### config.mk
export PLATFORM = ihp-sg13g2
export DESIGN_NAME = fetch
export DESIGN_NICKNAME = d
export VERILOG_FILES = /design/src/rtl/fetch_pkg.sv /design/src/rtl/fetch_fifo.sv /design/src/rtl/fetch.sv
export SDC_FILE = /design/constraint.sdc
export NUM_CORES = 1
export LEC_CHECK = 0
export ABC_CLOCK_PERIOD_IN_PS = 5800
export BUFFER_PORTS_ARGS = -buffer_cell sg13g2_buf_4
export CORE_MARGIN = 22
export CORE_UTILIZATION = 38
export DETAILED_ROUTE_END_ITERATION = 7
export GPL_TIMING_DRIVEN = 0
export MAX_ROUTING_LAYER = Metal4
export PLACE_DENSITY = 0.54
export SLEW_MARGIN = 20
export SYNTH_ARGS = -nofsm -noshare
export SYNTH_HDL_FRONTEND = slang
export SYNTH_HIERARCHICAL = 1
export SYNTH_SLANG_ARGS = --single-unit
### constraint.sdc
create_clock -name I_clk -period 5.8 [get_ports I_clk]
set_clock_uncertainty 0.05 [all_clocks]
set_input_delay 0.58 -clock I_clk [delete_from_list [all_inputs] [get_ports I_clk]]
set_output_delay 0.58 -clock I_clk [all_outputs]
set_load 0.05 [all_outputs]
### src/rtl/fetch_pkg.sv
// Shared definitions for the instruction fetch unit: FSM encoding,
// the sequential PC step and the default reset PC.
package fetch_pkg;

  typedef enum logic [1:0] {
    ST_IDLE    = 2'd0,
    ST_REQ     = 2'd1,
    ST_DISCARD = 2'd2
  } state_t;

  localparam logic [31:0] PC_INCR_WORD     = 32'd4;
  localparam logic [31:0] RESET_PC_DEFAULT = 32'h0000_0000;

  function automatic logic [31:0] word_align(input logic [31:0] addr);
    return {addr[31:2], 2'b00};
  endfunction

endpackage

### src/rtl/fetch_fifo.sv
// Instruction buffer between the memory port and decode.
// Entries are {pc, data}; the head is readable combinationally.
module fetch_fifo #(
  parameter  int FIFO_DEPTH = 2,
  localparam int AW         = $clog2(FIFO_DEPTH),
  localparam int CW         = AW + 1
) (
  input  logic          I_clk,
  input  logic          I_rst,
  input  logic          I_flush,
  input  logic          I_push,
  input  logic [63:0]   I_push_data,
  input  logic          I_pop,
  output logic          O_full,
  output logic          O_empty,
  output logic [CW-1:0] O_count,
  output logic [63:0]   O_head
);

  logic [63:0]   r_mem [FIFO_DEPTH];
  logic [AW-1:0] r_wr_ptr;
  logic [AW-1:0] r_rd_ptr;
  logic [CW-1:0] r_count;
  logic          w_wr_en;

  assign w_wr_en = I_push && !I_flush;

  // Storage carries no reset: validity is tracked by the count alone.
  always_ff @(posedge I_clk) begin
    if (w_wr_en) r_mem[r_wr_ptr] <= I_push_data;
  end

  always_ff @(posedge I_clk) begin
    if (I_rst || I_flush) begin
      r_wr_ptr <= '0;
      r_rd_ptr <= '0;
      r_count  <= '0;
    end else begin
      if (I_push) r_wr_ptr <= r_wr_ptr + AW'(1);
      if (I_pop)  r_rd_ptr <= r_rd_ptr + AW'(1);
      case ({I_push, I_pop})
        2'b10:   r_count <= r_count + CW'(1);
        2'b01:   r_count <= r_count - CW'(1);
        default: r_count <= r_count;
      endcase
    end
  end

  assign O_count = r_count;
  assign O_full  = (r_count == CW'(FIFO_DEPTH));
  assign O_empty = (r_count == '0);
  assign O_head  = r_mem[r_rd_ptr];

endmodule

### src/rtl/fetch.sv
// Instruction fetch unit: owns the fetch PC, issues single-outstanding word
// reads, buffers returned words and hands them to decode with valid/ready.
module fetch
  import fetch_pkg::*;
#(
  parameter logic [31:0] RESET_PC   = RESET_PC_DEFAULT,
  parameter int          FIFO_DEPTH = 2
) (
  input  logic        I_clk,
  input  logic        I_rst,
  input  logic [31:0] I_pcincr,
  input  logic        I_redirect,
  input  logic [31:0] I_target,
  output logic        O_mem_req,
  output logic [31:0] O_mem_addr,
  input  logic        I_mem_ack,
  input  logic [31:0] I_mem_data,
  output logic        O_valid,
  output logic [31:0] O_data,
  output logic [31:0] O_pc,
  input  logic        I_ready
);

  localparam int CW = $clog2(FIFO_DEPTH) + 1;

  state_t        r_state, w_state_next;
  logic [31:0]   r_fetch_pc, w_fetch_pc_next;
  logic [31:0]   r_pend_pc, w_pend_pc_next;

  logic          w_full, w_empty;
  logic [CW-1:0] w_count, w_count_after;
  logic [63:0]   w_head;
  logic [31:0]   w_head_pc, w_target;
  logic          w_pop, w_self_redir, w_redir, w_push, w_fifo_pop;

  fetch_fifo #(.FIFO_DEPTH(FIFO_DEPTH)) u_fifo (
    .I_clk       (I_clk),
    .I_rst       (I_rst),
    .I_flush     (w_redir),
    .I_push      (w_push),
    .I_push_data ({r_fetch_pc, I_mem_data}),
    .I_pop       (w_fifo_pop),
    .O_full      (w_full),
    .O_empty     (w_empty),
    .O_count     (w_count),
    .O_head      (w_head)
  );

  assign w_head_pc = w_head[63:32];
  assign O_valid   = !w_empty;
  assign O_data    = w_empty ? 32'h0 : w_head[31:0];
  assign O_pc      = w_empty ? r_fetch_pc : w_head_pc;
  assign O_mem_req  = (r_state != ST_IDLE);
  assign O_mem_addr = word_align(r_fetch_pc);

  // A pop with a non-word step is a redirect to the halfword it names.
  assign w_pop        = O_valid && I_ready;
  assign w_self_redir = w_pop && (I_pcincr != PC_INCR_WORD);
  assign w_redir      = I_redirect || w_self_redir;
  assign w_target     = I_redirect ? I_target : (w_head_pc + I_pcincr);
  assign w_push       = (r_state == ST_REQ) && I_mem_ack && !w_redir;
  assign w_fifo_pop   = w_pop && !w_redir;

  always_comb begin
    w_count_after = w_count;
    if (w_push)     w_count_after = w_count_after + CW'(1);
    if (w_fifo_pop) w_count_after = w_count_after - CW'(1);
  end

  always_comb begin
    w_state_next    = r_state;
    w_fetch_pc_next = r_fetch_pc;
    w_pend_pc_next  = r_pend_pc;
    case (r_state)
      ST_IDLE: begin
        if (w_redir) begin
          w_state_next    = ST_REQ;
          w_fetch_pc_next = w_target;
        end else if (!w_full) begin
          w_state_next = ST_REQ;
        end
      end
      ST_REQ: begin
        if (I_mem_ack && w_redir) begin
          w_state_next    = ST_REQ;
          w_fetch_pc_next = w_target;
        end else if (I_mem_ack) begin
          w_fetch_pc_next = r_fetch_pc + PC_INCR_WORD;
          w_state_next    = (w_count_after < CW'(FIFO_DEPTH)) ? ST_REQ : ST_IDLE;
        end else if (w_redir) begin
          // The old request must stay on the bus until memory accepts it.
          w_state_next   = ST_DISCARD;
          w_pend_pc_next = w_target;
        end
      end
      ST_DISCARD: begin
        if (I_mem_ack) begin
          w_state_next    = ST_REQ;
          w_fetch_pc_next = w_redir ? w_target : r_pend_pc;
        end else if (w_redir) begin
          w_pend_pc_next = w_target;
        end
      end
      default: w_state_next = ST_IDLE;
    endcase
  end

  always_ff @(posedge I_clk) begin
    if (I_rst) begin
      r_state    <= ST_IDLE;
      r_fetch_pc <= RESET_PC;
      r_pend_pc  <= RESET_PC;
    end else begin
      r_state    <= w_state_next;
      r_fetch_pc <= w_fetch_pc_next;
      r_pend_pc  <= w_pend_pc_next;
    end
  end

endmodule

### ihp-sg13g2_excerpts/config.mk
# Excerpt of ihp-sg13g2/config.mk
# The design's config.mk overrides what is set with ?=.
export DONT_USE_CELLS += \
sg13g2_lgcp_1 \
sg13g2_sighold \
sg13g2_slgcp_1 \
sg13g2_dfrbp_2
export MIN_ROUTING_LAYER    ?= Metal2
export MAX_ROUTING_LAYER    ?= Metal5
### ihp-sg13g2_excerpts/tech.lef
# Excerpt of ihp-sg13g2/lef/sg13g2_tech.lef
LAYER Metal2
  TYPE ROUTING ;
  DIRECTION VERTICAL ;
  PITCH 0.48 ;
  WIDTH 0.20 ;
END Metal2
LAYER Metal3
  TYPE ROUTING ;
  DIRECTION HORIZONTAL ;
  PITCH 0.42 ;
  WIDTH 0.20 ;
END Metal3
LAYER Metal4
  TYPE ROUTING ;
  DIRECTION VERTICAL ;
  PITCH 0.48 ;
  WIDTH 0.20 ;
END Metal4
LAYER Metal5
  TYPE ROUTING ;
  DIRECTION HORIZONTAL ;
  PITCH 0.42 ;
  WIDTH 0.20 ;
END Metal5
# Excerpt of ihp-sg13g2/lef/sg13g2_stdcell.lef
SITE CoreSite
  CLASS CORE ;
  SIZE 0.48 BY 3.78 ;
END CoreSite
### ihp-sg13g2_excerpts/setRC.tcl
# Excerpt of ihp-sg13g2/setRC.tcl
# Resistance in kohm and capacitance in pF, per um of wire. Final timing uses extracted values instead.
set_layer_rc -layer Metal2 -resistance 2.53519E-03 -capacitance 1.69121E-04
set_layer_rc -layer Metal3 -resistance 1.54329E-03 -capacitance 1.82832E-04
set_layer_rc -layer Metal4 -resistance 6.31424E-04 -capacitance 1.66454E-04
set_layer_rc -layer Metal5 -resistance 6.84051E-04 -capacitance 8.57431E-05
set_wire_rc -signal -resistance 2.07259E-03 -capacitance 1.73072E-04
set_wire_rc -clock -resistance 2.48603E-03 -capacitance 1.44812E-04
### ihp-sg13g2_excerpts/cells.lib
/* Parts of the Liberty data used for synthesis and timing (excerpt, values as in the source). It
   holds, for a selection of cell families, the type with the most total area after synthesis of the
   first run. Some cells of the worst setup path after layout of the first run are included. Some of
   that path's arcs have their delay table, with only the index points near the path's slews and
   loads. Of an arc's conditions, only those that set its delay on the path are kept. The other
   tables are samples, cut to their first index points. Everything else is left out. */
/* ihp-sg13g2/lib/sg13g2_stdcell_typ_1p20V_25C.lib */
library (sg13g2_stdcell_typ_1p20V_25C) {
  delay_model : table_lookup;
  capacitive_load_unit (1,pf);
  leakage_power_unit : "1pW";
  time_unit : "1ns";
  voltage_unit : "1V";
  input_threshold_pct_fall : 50;
  input_threshold_pct_rise : 50;
  nom_temperature : 25;
  nom_voltage : 1.2;
  output_threshold_pct_fall : 50;
  output_threshold_pct_rise : 50;
  slew_lower_threshold_pct_fall : 20;
  slew_lower_threshold_pct_rise : 20;
  slew_upper_threshold_pct_fall : 80;
  slew_upper_threshold_pct_rise : 80;
  operating_conditions (sg13g2_stdcell_typ_1p20V_25C) {
    process : 1;
    temperature : 25;
    voltage : 1.2;
  }
  lu_table_template (TIMING_DELAY_7x7ds1) {
    variable_1 : input_net_transition;
    variable_2 : total_output_net_capacitance;
  }
  power_lut_template (passive_POWER_7x1ds1) {
    variable_1 : input_transition_time;
  }
  cell (sg13g2_buf_1) {
    area : 7.2576;
    pin (X) {
      direction : "output";
      function : "A";
      max_capacitance : 0.3;
      timing () {
        related_pin : "A";
        timing_sense : positive_unate;
        timing_type : combinational;
        cell_fall (TIMING_DELAY_7x7ds1) {
          index_1 ("0.0186, 0.0966, 0.174");
          index_2 ("0.0234, 0.039, 0.0648, 0.108, 0.18");
          values ( \
            "0.107891, 0.142774, 0.200168, 0.296146, 0.455843", \
            "0.142136, 0.177085, 0.234525, 0.330515, 0.491617", \
            "0.163464, 0.198522, 0.256115, 0.352066, 0.511884" \
          );
        }
      }
    }
    pin (A) {
      direction : "input";
      capacitance : 0.00226339;
    }
  }
  cell (sg13g2_buf_8) {
    area : 23.5872;
    pin (X) {
      direction : "output";
      function : "A";
      max_capacitance : 2.4;
      timing () {
        related_pin : "A";
        timing_sense : positive_unate;
        timing_type : combinational;
        cell_rise (TIMING_DELAY_7x7ds1) {
          index_1 ("0.0186, 0.0966");
          index_2 ("0.001, 0.1872, 0.312");
          values ( \
            "0.0558704, 0.128711, 0.172578", \
            "0.0936785, 0.167695, 0.211413" \
          );
        }
      }
    }
    pin (A) {
      direction : "input";
      capacitance : 0.00856578;
    }
  }
  cell (sg13g2_dfrbpq_1) {
    area : 48.9888;
    cell_leakage_power : 510.516;
    pin (Q) {
      direction : "output";
      function : "IQ";
      max_capacitance : 0.3;
      timing () {
        related_pin : "CLK";
        timing_sense : non_unate;
        timing_type : rising_edge;
        cell_rise (TIMING_DELAY_7x7ds1) {
          index_1 ("0.0186, 0.0966");
          index_2 ("0.0234, 0.039");
          values ( \
            "0.221556, 0.264872", \
            "0.259702, 0.303134" \
          );
        }
      }
    }
    pin (CLK) {
      direction : "input";
      capacitance : 0.00276968;
      internal_power () {
        rise_power (passive_POWER_7x1ds1) {
          index_1 ("0.0186, 0.0966, 0.174");
          values ( \
            "0.0110468, 0.0106605, 0.0106869" \
          );
        }
      }
    }
    pin (D) {
      direction : "input";
      capacitance : 0.00141962;
    }
    pin (RESET_B) {
      direction : "input";
      capacitance : 0.00508666;
    }
    ff (IQ,IQN) {
      clear : "RESET_B'";
      clocked_on : "CLK";
      next_state : "D";
    }
  }
  cell (sg13g2_inv_2) {
    area : 7.2576;
    pin (Y) {
      direction : "output";
      function : "!(A)";
      max_capacitance : 0.6;
      timing () {
        related_pin : "A";
        timing_sense : negative_unate;
        timing_type : combinational;
        cell_rise (TIMING_DELAY_7x7ds1) {
          index_1 ("0.0186, 0.0966");
          index_2 ("0.001, 0.0468");
          values ( \
            "0.0178818, 0.0843021", \
            "0.0336635, 0.126716" \
          );
        }
      }
    }
    pin (A) {
      direction : "input";
      capacitance : 0.00567488;
    }
  }
  cell (sg13g2_mux2_1) {
    area : 18.144;
    cell_leakage_power : 246.339;
    pin (X) {
      direction : "output";
      function : "(!S*A0)+(S*A1)";
      max_capacitance : 0.3;
      timing () {
        related_pin : "S";
        timing_sense : negative_unate;
        timing_type : combinational;
        when : "(A0 * !A1)";
        cell_fall (TIMING_DELAY_7x7ds1) {
          index_1 ("0.174, 0.3294");
          index_2 ("0.001, 0.0234");
          values ( \
            "0.193266, 0.259153", \
            "0.223782, 0.289763" \
          );
        }
      }
    }
    pin (A0) {
      direction : "input";
      capacitance : 0.00278055;
    }
    pin (A1) {
      direction : "input";
      capacitance : 0.00288461;
    }
    pin (S) {
      direction : "input";
      capacitance : 0.00505031;
    }
  }
  cell (sg13g2_nand2_1) {
    area : 7.2576;
    cell_leakage_power : 81.2456;
    pin (Y) {
      direction : "output";
      function : "!(A*B)";
      max_capacitance : 0.3;
    }
    pin (A) {
      direction : "input";
      capacitance : 0.00288593;
    }
    pin (B) {
      direction : "input";
      capacitance : 0.00297812;
    }
  }
  cell (sg13g2_nand3b_1) {
    area : 12.7008;
    pin (Y) {
      direction : "output";
      function : "!(!A_N*B*C)";
      max_capacitance : 0.3;
      timing () {
        related_pin : "A_N";
        timing_sense : positive_unate;
        timing_type : combinational;
        cell_rise (TIMING_DELAY_7x7ds1) {
          index_1 ("0.0186, 0.0966");
          index_2 ("0.001, 0.0234");
          values ( \
            "0.0549079, 0.1195", \
            "0.088347, 0.153572" \
          );
        }
      }
    }
    pin (A_N) {
      direction : "input";
      capacitance : 0.00222256;
    }
    pin (B) {
      direction : "input";
      capacitance : 0.00297309;
    }
    pin (C) {
      direction : "input";
      capacitance : 0.00298984;
    }
  }
  cell (sg13g2_nor2_1) {
    area : 7.2576;
    pin (Y) {
      direction : "output";
      function : "!(A+B)";
      max_capacitance : 0.3;
      timing () {
        related_pin : "A";
        timing_sense : negative_unate;
        timing_type : combinational;
        cell_rise (TIMING_DELAY_7x7ds1) {
          index_1 ("0.0966, 0.174, 0.3294");
          index_2 ("0.001, 0.0234");
          values ( \
            "0.0656106, 0.20404", \
            "0.078468, 0.231196", \
            "0.0942048, 0.278964" \
          );
        }
      }
    }
    pin (A) {
      direction : "input";
      capacitance : 0.00304068;
    }
    pin (B) {
      direction : "input";
      capacitance : 0.00291906;
    }
  }
  cell (sg13g2_o21ai_1) {
    area : 9.072;
    cell_leakage_power : 126.64;
    pin (Y) {
      direction : "output";
      function : "!((A1+A2)*B1)";
      max_capacitance : 0.3;
    }
    pin (A1) {
      direction : "input";
      capacitance : 0.00337155;
    }
    pin (A2) {
      direction : "input";
      capacitance : 0.0033406;
    }
    pin (B1) {
      direction : "input";
      capacitance : 0.00320963;
    }
  }
}
**The excerpt's cells in the synthesized netlist of the first run**

Instances and area:

| cell type | number | area of all instances (um2) |
|---|---|---|
| dfrbpq_1 | 199 | 9748.8 |
| mux2_1 | 229 | 4155.0 |
| o21ai_1 | 138 | 1251.9 |
| nand2_1 | 131 | 950.7 |
| nor2_1 | 117 | 849.1 |
| buf_1 | 99 | 718.5 |
| buf_8 | 17 | 401.0 |
| nand3b_1 | 3 | 38.1 |
| inv_2 | 1 | 7.3 |
| types not in the excerpt (29) | 579 | 6411.0 |
| all cells | 1513 | 24531.4 |

**Worst setup path after layout of the first run, arc by arc**

With extracted wires. A load is pins plus wire; the timer also models wire resistance, so a delay can differ from the table's value at that load.

- Kind: register to register
- Clock arrival at the launching flip-flop: 0.3849 ns

Arcs:

| cell type | timing arc | transitions | wire delay to the input (ns) | slew at the input (ns) | load (pF) | cell delay (ns) |
|---|---|---|---|---|---|---|
| dfrbpq_1 | CLK to Q | rise to rise | 0.0000 | 0.0316 | 0.0278 | 0.2399 |
| nor2_1 | B to Y | rise to fall | 0.0002 | 0.1184 | 0.0032 | 0.0544 |
| buf_1 | A to X | fall to fall | 0.0000 | 0.0355 | 0.0371 | 0.1454 |
| buf_1 | A to X | fall to fall | 0.0004 | 0.1202 | 0.0839 | 0.2806 |
| inv_1 | A to Y | fall to rise | 0.0058 | 0.2629 | 0.0093 | 0.1059 |
| nand2_1 | A to Y | rise to fall | 0.0001 | 0.0860 | 0.0398 | 0.2264 |
| nor2_1 | A to Y | fall to rise | 0.0017 | 0.2311 | 0.0033 | 0.1009 |
| buf_2 | A to X | rise to rise | 0.0000 | 0.0692 | 0.0695 | 0.1818 |
| nor2_2 | B to Y | rise to fall | 0.0020 | 0.1480 | 0.0096 | 0.0679 |
| inv_2 | A to Y | fall to rise | 0.0001 | 0.0606 | 0.0285 | 0.0746 |
| buf_1 | A to X | rise to rise | 0.0001 | 0.0705 | 0.0145 | 0.1115 |
| buf_1 | A to X | rise to rise | 0.0001 | 0.0677 | 0.0678 | 0.2585 |
| buf_1 | A to X | rise to rise | 0.0034 | 0.2799 | 0.0541 | 0.2765 |
| buf_16 | A to X | rise to rise | 0.0032 | 0.2257 | 0.0446 | 0.1388 |
| nand3b_1 | A_N to Y | rise to rise | 0.0011 | 0.0342 | 0.0128 | 0.0957 |
| buf_8 | A to X | rise to rise | 0.0003 | 0.0902 | 0.0352 | 0.1037 |
| buf_1 | A to X | rise to rise | 0.0008 | 0.0329 | 0.1697 | 0.5260 |
| buf_16 | A to X | rise to rise | 0.0067 | 0.6893 | 0.0336 | 0.2154 |
| buf_1 | A to X | rise to rise | 0.0003 | 0.0503 | 0.0735 | 0.2676 |
| mux2_1 | S to X | rise to fall | 0.0023 | 0.3024 | 0.0053 | 0.2312 |

- Data arrival time: 4.1166 ns
- Data required time: 6.0186 ns
- Path slack: 1.9020 ns

==> impl_summary.log, run 1 <==
[metrics] run status: complete, but fails checks
[metrics] violated checks: fanout limit
[metrics] worst-case setup slack after placement: 1.79 ns
[metrics] number of gates given a new drive strength after cts: 0
[metrics] sequential cell area fraction in the yosys report: 39.7%
[metrics] number of max-fanout violations in the final report: 1
[metrics] final number of hold-violating endpoints: 0
[metrics] Clk pin slew, worst setup/hold paths: 0.03 ns
[metrics] tap cell instance count: 0
[metrics] Yosys cell types: 38
[metrics] setup ws final: 1.90 ns
[metrics] TritonCTS clock tree: done
[metrics] Data arrival, critical path: 4.12 ns
[metrics] flip-flop and latch count after synthesis: 199
[metrics] clock root buffer master: buf_8
[metrics] average footprint of a synthesized cell: 16.2 um2
[metrics] count of nets after finishing: 2121
[metrics] critical setup path kind: reg2reg
[metrics] number of rows in the core area: 67
[metrics] Die H: 298 um
[metrics] Slew Limit Headroom: 72.5%
[metrics] Final Total Pwr: 0.00455 W
[metrics] Post-CTS Hold Buffers: 0
[metrics] power per standard cell area: 148 nW/um2
[metrics] port bufs: 181
[metrics] max capacitance violation total: 0
[metrics] Final TNS setup: 0 ns
[metrics] Setup crit end kind: register
[metrics] width of the die: 298 um
[metrics] post-CTS setup repair buffer count: 0
[metrics] placer's final routability congestion estimate: 0.706
[metrics] post-detailed-route wirelength per cell: 35.1 um
[metrics] final global-route overflow total: 0
[metrics] largest fanout of any net on the critical path: 8
[metrics] Final period util: 67.2%
[metrics] required time at the endpoint of the critical path: 6.02 ns
[metrics] # diodes: 0
[metrics] Post-DP HPWL: 58700 um
[metrics] leading cell types in the layout, fill and taps excluded: mux2_1 (229), dfrbpq_1 (199), tiehi (199)
[metrics] full die area: 88900 um2
[metrics] launch point of the worst path: u_fifo/O_count[0]
[metrics] clock sink count: 199
[metrics] total via count in the routed design: 12600
[metrics] boundary pin count: 199
[metrics] antenna violations before repair: 0
[metrics] via density per instance: 6.21
[metrics] maximum clock insertion buffer count: 3
[metrics] start point of the worst hold path: r_pend_pc[5]
[metrics] area of the mapped netlist: 24500 um2
[metrics] Area growth syn-to-layout: 25.1%
[metrics] flip-flop cell with the highest count after synthesis: dfrbpq_1
[metrics] VDD IR max: 2.55 mV
[metrics] initial DRC count: 904
[metrics] highest clock rate: 257 MHz
[metrics] max-slew violation count: 0
[metrics] post-synthesis instance total: 1513
[metrics] most frequent standard cell in the layout excluding fill and tap cells: mux2_1
[metrics] ratio of cells with drive above 1 in the final layout: 14.9%
[metrics] kind of start point of the critical path: register
[metrics] total number of H-tree levels: 5
[metrics] worst skew pair latency: 0.39 ns
[metrics] number of remaining DRC errors: 0
[metrics] unrepaired setup endpoints after global routing: no
[metrics] placeable core region: 64300 um2
[metrics] Finish-stage setup viols: 0
[metrics] minimum clock period: 3.90 ns
[metrics] Leakage: 2280 nW
[metrics] starting density of the core: 38.1%
[metrics] vias in the first global route: 12800
[metrics] Worst Tran Pin Value: 0.689 ns
[metrics] Antenna Violating Nets Remaining: 0
[metrics] drt pass-1 iters: 4
[metrics] count of synthesis-stage warnings from yosys: 4
[metrics] Routed WL: 71000 um
[metrics] total clock buffers created by CTS: 49
[metrics] global-route wire length before repair: 102000 um
[metrics] type of the worst min-delay path: reg2reg
[metrics] largest net degree at the start of global routing: 17
[metrics] overall fraction of global-route tracks in use: 14.4%
[metrics] Crit Reg-Reg Startpoint: u_fifo/O_count[0]
## cells by family (layout without fill, tap and decap cells)
logic type / Yosys count / after routing / synth area share (%)
compound gates: 311 / 311 / 12.8
xor+xnor: 84 / 84 / 4.97
buf+inv: 201 / 515 / 8.48
flops: 199 / 199 / 39.7
mux: 233 / 233 / 17.3
other cells: 3 / 201 / 0.0888
simple gates: 482 / 482 / 16.7
## final cells by class
cell class,instances,area (um2)
timing repair buffer,258,3190
clock inverter,7,38.1
fill,3851,33600
sequential,199,9750
multi-input combinational,1110,12700
clock buffer,49,1500
tie,201,1460
buffer,155,1830
inverter,46,252
## through the flow
stage	utilization (%)	instance area [um2]	std cells	hold WS (ns)
after detailed placement	45.3	29200	1969	0.246
after floorplan	-	26000	1711	0.227
after global placement	44.5	28600	1892	0.242
final	47.7	30700	2025	0.253
after global routing	47.7	30700	2025	0.263
after CTS	47.7	30700	2025	0.255
## sequential cells by signal, indices dropped and copies added (netlist names), named ones only
| name | cells |
|---|---|
| r_pend_pc | 32 |
| u_fifo/O_count | 2 |
| u_fifo/r_rd_ptr | 1 |
| r_fetch_pc | 32 |
| u_fifo/r_mem | 128 |
| r_state | 2 |
| u_fifo/r_wr_ptr | 1 |
## cell usage after synthesis, drive strengths merged (8+ instances only)
cell    number  area share (%)
mux2       233              17
dfrbpq     199              40
buf        155             7.5
o21ai      138             5.1
nand2      131             3.9
nor2       120             3.6
a21oi       91             3.4
xnor2       55             3.3
nor3        51             2.0
nor2b       47             1.7
inv         46             1.0
a221oi      36             2.1
a22oi       30             1.3
xor2        29             1.7
and2        28             1.0
nand3       26            0.96
or2         22            0.81
a21o        16            0.84
nand2b      15            0.55
nor4        11            0.58
nand4       10            0.44
and3         8            0.41
## report_power, final
group	total, W	switching, W	internal [W]
combinational	0.00111	0.000625	0.000482
clock	0.00127	0.000447	0.000824
sequential	0.00217	0.0000834	0.00209
## routing by layer
metal	GRT usage, %	vias to the layer above	routed length [um]
Metal1	-	6201	-
Metal2	24.8	5880	34100
Metal3	16.7	497	32000
Metal4	1.14	0	4910
Metal5	-	-	0
## critical path, cell delays in order (launching register included)
cell      delay (ns)
dfrbpq_1        0.24
nor2_1          0.05
buf_1           0.15
buf_1           0.28
inv_1           0.11
nand2_1         0.23
nor2_1          0.10
buf_2           0.18
nor2_2          0.07
inv_2           0.07
buf_1           0.11
buf_1           0.26
buf_1           0.28
buf_16          0.14
nand3b_1        0.10
buf_8           0.10
buf_1           0.53
buf_16          0.22
buf_1           0.27
mux2_1          0.23
## path summary, 6_finish.rpt
check,to,slack [ns],depth (start not counted)
hold reg to reg,r_pend_pc[5],0.25,2
hold / removal,r_pend_pc[5],0.25,2
setup / recovery,u_fifo/r_mem[1][25],1.90,19
setup reg to reg,u_fifo/r_mem[1][25],1.90,19
(Power assumes the default switching activity.)
==> inputs of run 2 (changes only) <==
--- a/config.mk
+++ b/config.mk
@@ -5,14 +5,14 @@
 export SDC_FILE = /design/constraint.sdc
 export NUM_CORES = 1
 export LEC_CHECK = 0
-export ABC_CLOCK_PERIOD_IN_PS = 5800
+export ABC_CLOCK_PERIOD_IN_PS = 3500
 export BUFFER_PORTS_ARGS = -buffer_cell sg13g2_buf_4
 export CORE_MARGIN = 22
 export CORE_UTILIZATION = 38
 export DETAILED_ROUTE_END_ITERATION = 7
 export GPL_TIMING_DRIVEN = 0
 export MAX_ROUTING_LAYER = Metal4
-export PLACE_DENSITY = 0.54
+export PLACE_DENSITY = 0.56
 export SLEW_MARGIN = 20
 export SYNTH_ARGS = -nofsm -noshare
 export SYNTH_HDL_FRONTEND = slang
==> constraint.sdc (replaced) <==
create_clock -name I_clk -period 3.5 [get_ports I_clk]
set_clock_uncertainty 0.05 [all_clocks]
set_input_delay 0.35 -clock I_clk [delete_from_list [all_inputs] [get_ports I_clk]]
set_output_delay 0.35 -clock I_clk [all_outputs]
set_load 0.05 [all_outputs]
==> run 2 against run 1 <==
Compared with the run above:
- the flow still finishes with violations (fanout limit)
- cell count up 0.25%
- sequential cell count unchanged
- sequential power up 65%
- die area did not move
- highest routed layer unchanged
==> impl_summary.log, run 2 (same netlist as run 1, synthesis figures left out) <==
[metrics] critical setup path kind: reg2reg
[metrics] boundary pin count: 199
[metrics] wire length on Metal4: 5140 um
[metrics] number of remaining DRC errors: 0
[metrics] placeable core region: 64300 um2
[metrics] Antenna Violating Nets Remaining: 0
[metrics] worst skew pair latency: 0.39 ns
[metrics] drt pass-1 iters: 4
[metrics] TritonCTS clock tree: done
[metrics] Area growth syn-to-layout: 25.5%
[metrics] full die area: 88900 um2
[metrics] clock sink count: 199
[metrics] vias in the first global route: 12900
[metrics] instance area at placement: 29200 um2
[metrics] port bufs: 181
[metrics] power per standard cell area: 245 nW/um2
[metrics] ratio of cells with drive above 1 in the final layout: 15.5%
[metrics] Data arrival, critical path: 3.50 ns
[metrics] register ranked first by flip-flop count: u_fifo/r_mem
[metrics] max-slew violation count: 0
[metrics] total clock buffers created by CTS: 49
[metrics] most frequent standard cell in the layout excluding fill and tap cells: mux2_1
[metrics] placer's final routability congestion estimate: 0.700
[metrics] post-detailed-route wirelength per cell: 35.3 um
[metrics] minimum clock period: 3.28 ns
[metrics] VDD IR max: 5.55 mV
[metrics] worst hold path stage count: 2
[metrics] number of rows in the core area: 67
[metrics] clock root buffer master: buf_8
[metrics] type of the worst min-delay path: in2reg
[metrics] largest net degree at the start of global routing: 17
[metrics] width of the die: 298 um
[metrics] antenna violations before repair: 0
[metrics] largest fanout of any net on the critical path: 8
[metrics] final non-filler cell area: 30800 um2
[metrics] total via count in the routed design: 12700
[metrics] overall fraction of global-route tracks in use: 14.5%
[metrics] count of nets after finishing: 2126
[metrics] Slew Limit Headroom: 80.1%
[metrics] number of max-fanout violations in the final report: 1
[metrics] total number of H-tree levels: 5
[metrics] # diodes: 0
[metrics] highest clock rate: 304 MHz
[metrics] violated checks: fanout limit
[metrics] Finish-stage setup viols: 0
[metrics] Leakage: 2280 nW
[metrics] starting density of the core: 38.1%
[metrics] max FFs per register: 128
[metrics] global-route wire length before repair: 102000 um
[metrics] kind of start point of the critical path: register
[metrics] final global-route overflow total: 0
[metrics] Setup crit end kind: register
[metrics] Post-DP HPWL: 59100 um
[metrics] wire length the detailed router placed on Metal2: 34900 um
[metrics] Worst Tran Pin Value: 0.498 ns
[metrics] maximum clock insertion buffer count: 3
[metrics] Routed WL: 71600 um
[metrics] via density per instance: 6.24
[metrics] Clk pin slew, worst setup/hold paths: 0.04 ns
[metrics] tap cell instance count: 0
[metrics] leading cell types in the layout, fill and taps excluded: mux2_1 (229), dfrbpq_1 (199), tiehi (199)
[metrics] length in cells of the worst reg-to-reg path: 19
[metrics] initial DRC count: 905
[metrics] final number of hold-violating endpoints: 0
[metrics] Final period util: 93.8%
[metrics] Die H: 298 um
[metrics] hold slack: 0.0935 ns
[metrics] run status: complete, but fails checks
[metrics] sum of Metal3 wire segment lengths after detailed routing: 31600 um
[metrics] registers with the highest flip-flop counts: u_fifo/r_mem: 128 flops, r_fetch_pc: 32 flops, r_pend_pc: 32 flops
[metrics] required time at the endpoint of the critical path: 3.71 ns
[metrics] max capacitance violation total: 0
## run 2: changes by cell type in the layout (fill, tap and decap cells not counted)
cell / change
and3_1: -1
and3_2: +1
buf_1: -8
buf_2: +10
buf_4: +2
buf_8: +1
## run 2: final cells by class
cell class / instances / area, um2
multi-input combinational: 1110 / 12700
clock inverter: 7 / 38.1
buffer: 155 / 1830
inverter: 46 / 252
sequential: 199 / 9750
clock buffer: 49 / 1500
timing repair buffer: 263 / 3270
fill: 3859 / 33500
tie: 201 / 1460
## run 2: path summary, 6_finish.rpt
path	startpoint	slack [ns]	endpoint
hold reg to reg	r_pend_pc[14]	0.25	r_pend_pc[14]
hold / removal	I_rst	0.09	u_fifo/O_count[0]
setup / recovery	u_fifo/O_count[0]	0.22	u_fifo/r_mem[1][54]
setup reg to reg	u_fifo/O_count[0]	0.22	u_fifo/r_mem[1][54]
## run 2: timing repair
action	CTS	global route
setup buffers	2	3
hold endpoints to repair	0	0
hold buffers	0	0
pin swaps	1	1
endpoints found under the setup margin	108	90
resized for setup	5	10
## run 2: worst max-delay path: stages, from the launching register on
cell	delay (ns)
dfrbpq_1	0.25
nor2_1	0.06
buf_1	0.14
buf_2	0.21
inv_1	0.08
nand2_1	0.21
nor2_1	0.12
buf_2	0.19
nor2_2	0.07
inv_2	0.07
buf_1	0.14
buf_2	0.20
buf_1	0.24
buf_16	0.13
nand3b_1	0.10
buf_8	0.10
buf_4	0.20
buf_16	0.12
buf_1	0.24
mux2_1	0.22
## run 2: where the power goes
| part | switching [W] | internal (W) |
|---|---|---|
| clock network | 0.000736 | 0.00137 |
| logic | 0.00105 | 0.000806 |
| registers | 0.000138 | 0.00346 |
## run 2: metrics by stage
step           cells  setup WS [ns]  power [W]  utilization [%]  setup TNS, ns
2_1_floorplan   1711           1.12    0.00483                -              0
3_5_place_dp    1969         -0.442    0.00544             45.3         -27.80
6_report        2030          0.216    0.00755             47.9              0
3_3_place_gp    1892          0.218    0.00539             44.5              0
4_1_cts         2027         0.0464    0.00756             47.8              0
5_1_grt         2030        -0.0247    0.00785             47.9        -0.0247
## run 2: per-layer routing
metal / vias up / part of all wire (%) / track usage [%]
Metal3: 514 / 44 / 16.3
Metal5: - / 0 / -
Metal4: 0 / 7.2 / 1.23
Metal2: 5947 / 49 / 25.4
Metal1: 6210 / - / -
==> inputs of run 3 (changes only) <==
--- a/config.mk
+++ b/config.mk
@@ -5,7 +5,7 @@
 export SDC_FILE = /design/constraint.sdc
 export NUM_CORES = 1
 export LEC_CHECK = 0
-export ABC_CLOCK_PERIOD_IN_PS = 3500
+export ABC_CLOCK_PERIOD_IN_PS = 2800
 export BUFFER_PORTS_ARGS = -buffer_cell sg13g2_buf_4
 export CORE_MARGIN = 22
 export CORE_UTILIZATION = 38
@@ -13,6 +13,7 @@
 export GPL_TIMING_DRIVEN = 0
 export MAX_ROUTING_LAYER = Metal4
 export PLACE_DENSITY = 0.56
+export REMOVE_ABC_BUFFERS = 1
 export SLEW_MARGIN = 20
 export SYNTH_ARGS = -nofsm -noshare
 export SYNTH_HDL_FRONTEND = slang
==> constraint.sdc (replaced) <==
create_clock -name I_clk -period 2.8 [get_ports I_clk]
set_clock_uncertainty 0.05 [all_clocks]
set_input_delay 0.28 -clock I_clk [delete_from_list [all_inputs] [get_ports I_clk]]
set_output_delay 0.28 -clock I_clk [all_outputs]
set_load 0.05 [all_outputs]
==> run 3 against run 2 <==
Compared with the run above:
- the run still ends with fanout limit unresolved
- sequential power rose by 25%
- clock power rose by 26%
- clock-buffer cell count did not move
- via count fell by 2.7%
- total power rose by 25%
- first-iteration DRC count fell by 16%
- sequential share of layout area fell by 0.095 points
- sequential cell count did not move
- global-route usage fell by 0.78 points
==> impl_summary.log, run 3 (same netlist as run 1, synthesis figures left out) <==
[metrics] run status: complete, but fails checks
[metrics] width of the die: 298 um
[metrics] largest fanout of any net on the critical path: 8
[metrics] minimum clock period: 2.72 ns
[metrics] Clk pin slew, worst setup/hold paths: 0.03 ns
[metrics] largest net degree at the start of global routing: 17
[metrics] maximum clock insertion buffer count: 3
[metrics] full die area: 88900 um2
[metrics] Post-DP HPWL: 53900 um
[metrics] critical setup path kind: reg2reg
[metrics] power share of the sequential group: 47.6%
[metrics] Antenna Violating Nets Remaining: 0
[metrics] vias in the first global route: 12700
[metrics] type of the worst min-delay path: in2reg
[metrics] number of rows in the core area: 67
[metrics] final global-route overflow total: 0
[metrics] final number of hold-violating endpoints: 0
[metrics] clock sink count: 199
[metrics] tap cell instance count: 0
[metrics] TritonCTS clock tree: done
[metrics] share of power burned in combinational logic: 24.3%
[metrics] Area growth syn-to-layout: 25.9%
[metrics] instance area at placement: 27900 um2
[metrics] VDD IR max: 3.50 mV
[metrics] drt pass-1 iters: 4
[metrics] number of max-fanout violations in the final report: 1
[metrics] clock root buffer master: buf_8
[metrics] most frequent standard cell in the layout excluding fill and tap cells: buf_4
[metrics] Setup crit end kind: register
[metrics] kind of start point of the critical path: register
[metrics] Worst Tran Pin Value: 0.513 ns
[metrics] Finish-stage setup viols: 0
[metrics] placer's final routability congestion estimate: 0.682
[metrics] max-slew violation count: 0
[metrics] final non-filler cell area: 30900 um2
[metrics] global-route wire length before repair: 98400 um
[metrics] ratio of cells with drive above 1 in the final layout: 17.2%
[metrics] max capacitance violation total: 0
[metrics] Multi-input gate area: 12800 um2
[metrics] unrepaired setup endpoints after global routing: yes
[metrics] violated checks: fanout limit
[metrics] total number of H-tree levels: 5
[metrics] overall fraction of global-route tracks in use: 13.7%
[metrics] flip-flop and latch area: 9750 um2
[metrics] initial DRC count: 760
[metrics] Final period util: 97.2%
[metrics] number of filler cells placed in the layout: 3847
[metrics] leading cell types in the layout, fill and taps excluded: buf_4 (219), mux2_1 (218), tiehi (199)
[metrics] Net Sw Frac: 24.9%
[metrics] highest clock rate: 367 MHz
[metrics] Slew Limit Headroom: 79.5%
[metrics] post-detailed-route wirelength per cell: 33.3 um
[metrics] worst skew pair latency: 0.39 ns
[metrics] Leakage: 2270 nW
[metrics] registers with the highest flip-flop counts: u_fifo/r_mem: 128 flops, r_fetch_pc: 32 flops, r_pend_pc: 32 flops
[metrics] port bufs: 196
[metrics] placeable core region: 64300 um2
[metrics] power per standard cell area: 305 nW/um2
[metrics] cell-internal power: 0.00707 W
[metrics] number of remaining DRC errors: 0
[metrics] required time at the endpoint of the critical path: 3.01 ns
[metrics] Die H: 298 um
[metrics] total via count in the routed design: 12300
[metrics] antenna violations before repair: 0
[metrics] sw power: 0.00234 W
[metrics] starting density of the core: 38.1%
[metrics] Data arrival, critical path: 2.93 ns
[metrics] count of nets after finishing: 2137
[metrics] max FFs per register: 128
[metrics] boundary pin count: 199
[metrics] worst-case setup slack after placement: -1.95 ns
[metrics] power share of the clock group: 28.0%
[metrics] register ranked first by flip-flop count: u_fifo/r_mem
[metrics] Routed WL: 68000 um
[metrics] via density per instance: 6.04
[metrics] total clock buffers created by CTS: 49
[metrics] setup ws final: 0.0789 ns
## run 3: cell count changes in the layout (fill, tap and decap cells not counted), moves of 6 or more
| cell | delta |
|---|---|
| buf_2 | -6 |
| buf_4 | +24 |
| dlygate4sd3_1 | +15 |
| mux2_2 | +11 |
| buf_8 | -12 |
| mux2_1 | -11 |
| buf_16 | -6 |
## run 3: through the flow
step	instances	hold slack, ns	power (W)	TNS, ns	utilization (%)
2_1_floorplan	1556	0.220	0.00591	-502.02	-
5_1_grt	2041	0.000488	0.00980	-0.374	48.0
6_report	2042	0.0412	0.00942	0	48.0
3_3_place_gp	1752	0.237	0.00653	-1198.84	42.0
4_1_cts	1965	0.00129	0.00932	0	46.7
3_5_place_dp	1883	0.243	0.00660	-273.72	43.4
## run 3: critical path, cell delays in order (launching register included)
cell and delay (ns):
dfrbpq_2 0.25, buf_8 0.12, buf_8 0.09, mux2_1 0.20, a22oi_1 0.16, a21oi_2 0.13, and4_2 0.22, a21o_1 0.15
o21ai_1 0.11, buf_8 0.12, a21o_2 0.15, a221oi_1 0.15, buf_1 0.12, o21ai_1 0.06, a21oi_1 0.09, xnor2_1 0.22
nand3_1 0.13, nand3_1 0.07
## run 3: cell type report
type	instances	area share [%]
Antenna cell	1	0.0176
Clock buffer	49	4.87
Clock inverter	7	0.123
Inverter	46	0.828
Multi-Input combinational cell	1110	41.5
Sequential cell	199	31.6
Tie cell	201	4.72
Timing Repair Buffer	429	16.4
## run 3: repair_timing
action | 4_1_cts | 5_1_grt
endpoints found under the setup margin | 199 | 59
setup buffers | 29 | 62
hold endpoints to repair | 1 | 17
hold buffers | 1 | 14
gates resized for setup | 83 | 34
pin swaps | 15 | 43
cloned | 0 | 0
## run 3: routing by layer
metal	wire [um]	share of wire [%]	global-route usage [%]	vias up
Metal1	-	-	-	6218
Metal2	33400	49	23.0	5765
Metal3	31900	47	16.7	347
Metal4	2720	4.0	0.431	0
Metal5	0	0	-	-
## run 3: final timing paths
check                      start             endpoint  slack, ns  cells past startpoint
setup / recovery        register       r_fetch_pc[27]       0.08                     17
hold / removal    I_mem_data[23]  u_fifo/r_mem[1][23]       0.04                      2
setup reg to reg        register       r_fetch_pc[27]       0.08                     17
hold reg to reg    r_pend_pc[17]        r_pend_pc[17]       0.25                      2
## run 3: power by group through the flow
stage,Combinational (W),Clock (W),Sequential [W]
after floorplan,0.00136,0,0.00455
after global placement,0.00200,0,0.00454
after detailed placement,0.00208,0,0.00453
after CTS,0.00214,0.00268,0.00449
after global routing,0.00248,0.00280,0.00452
final,0.00229,0.00264,0.00449
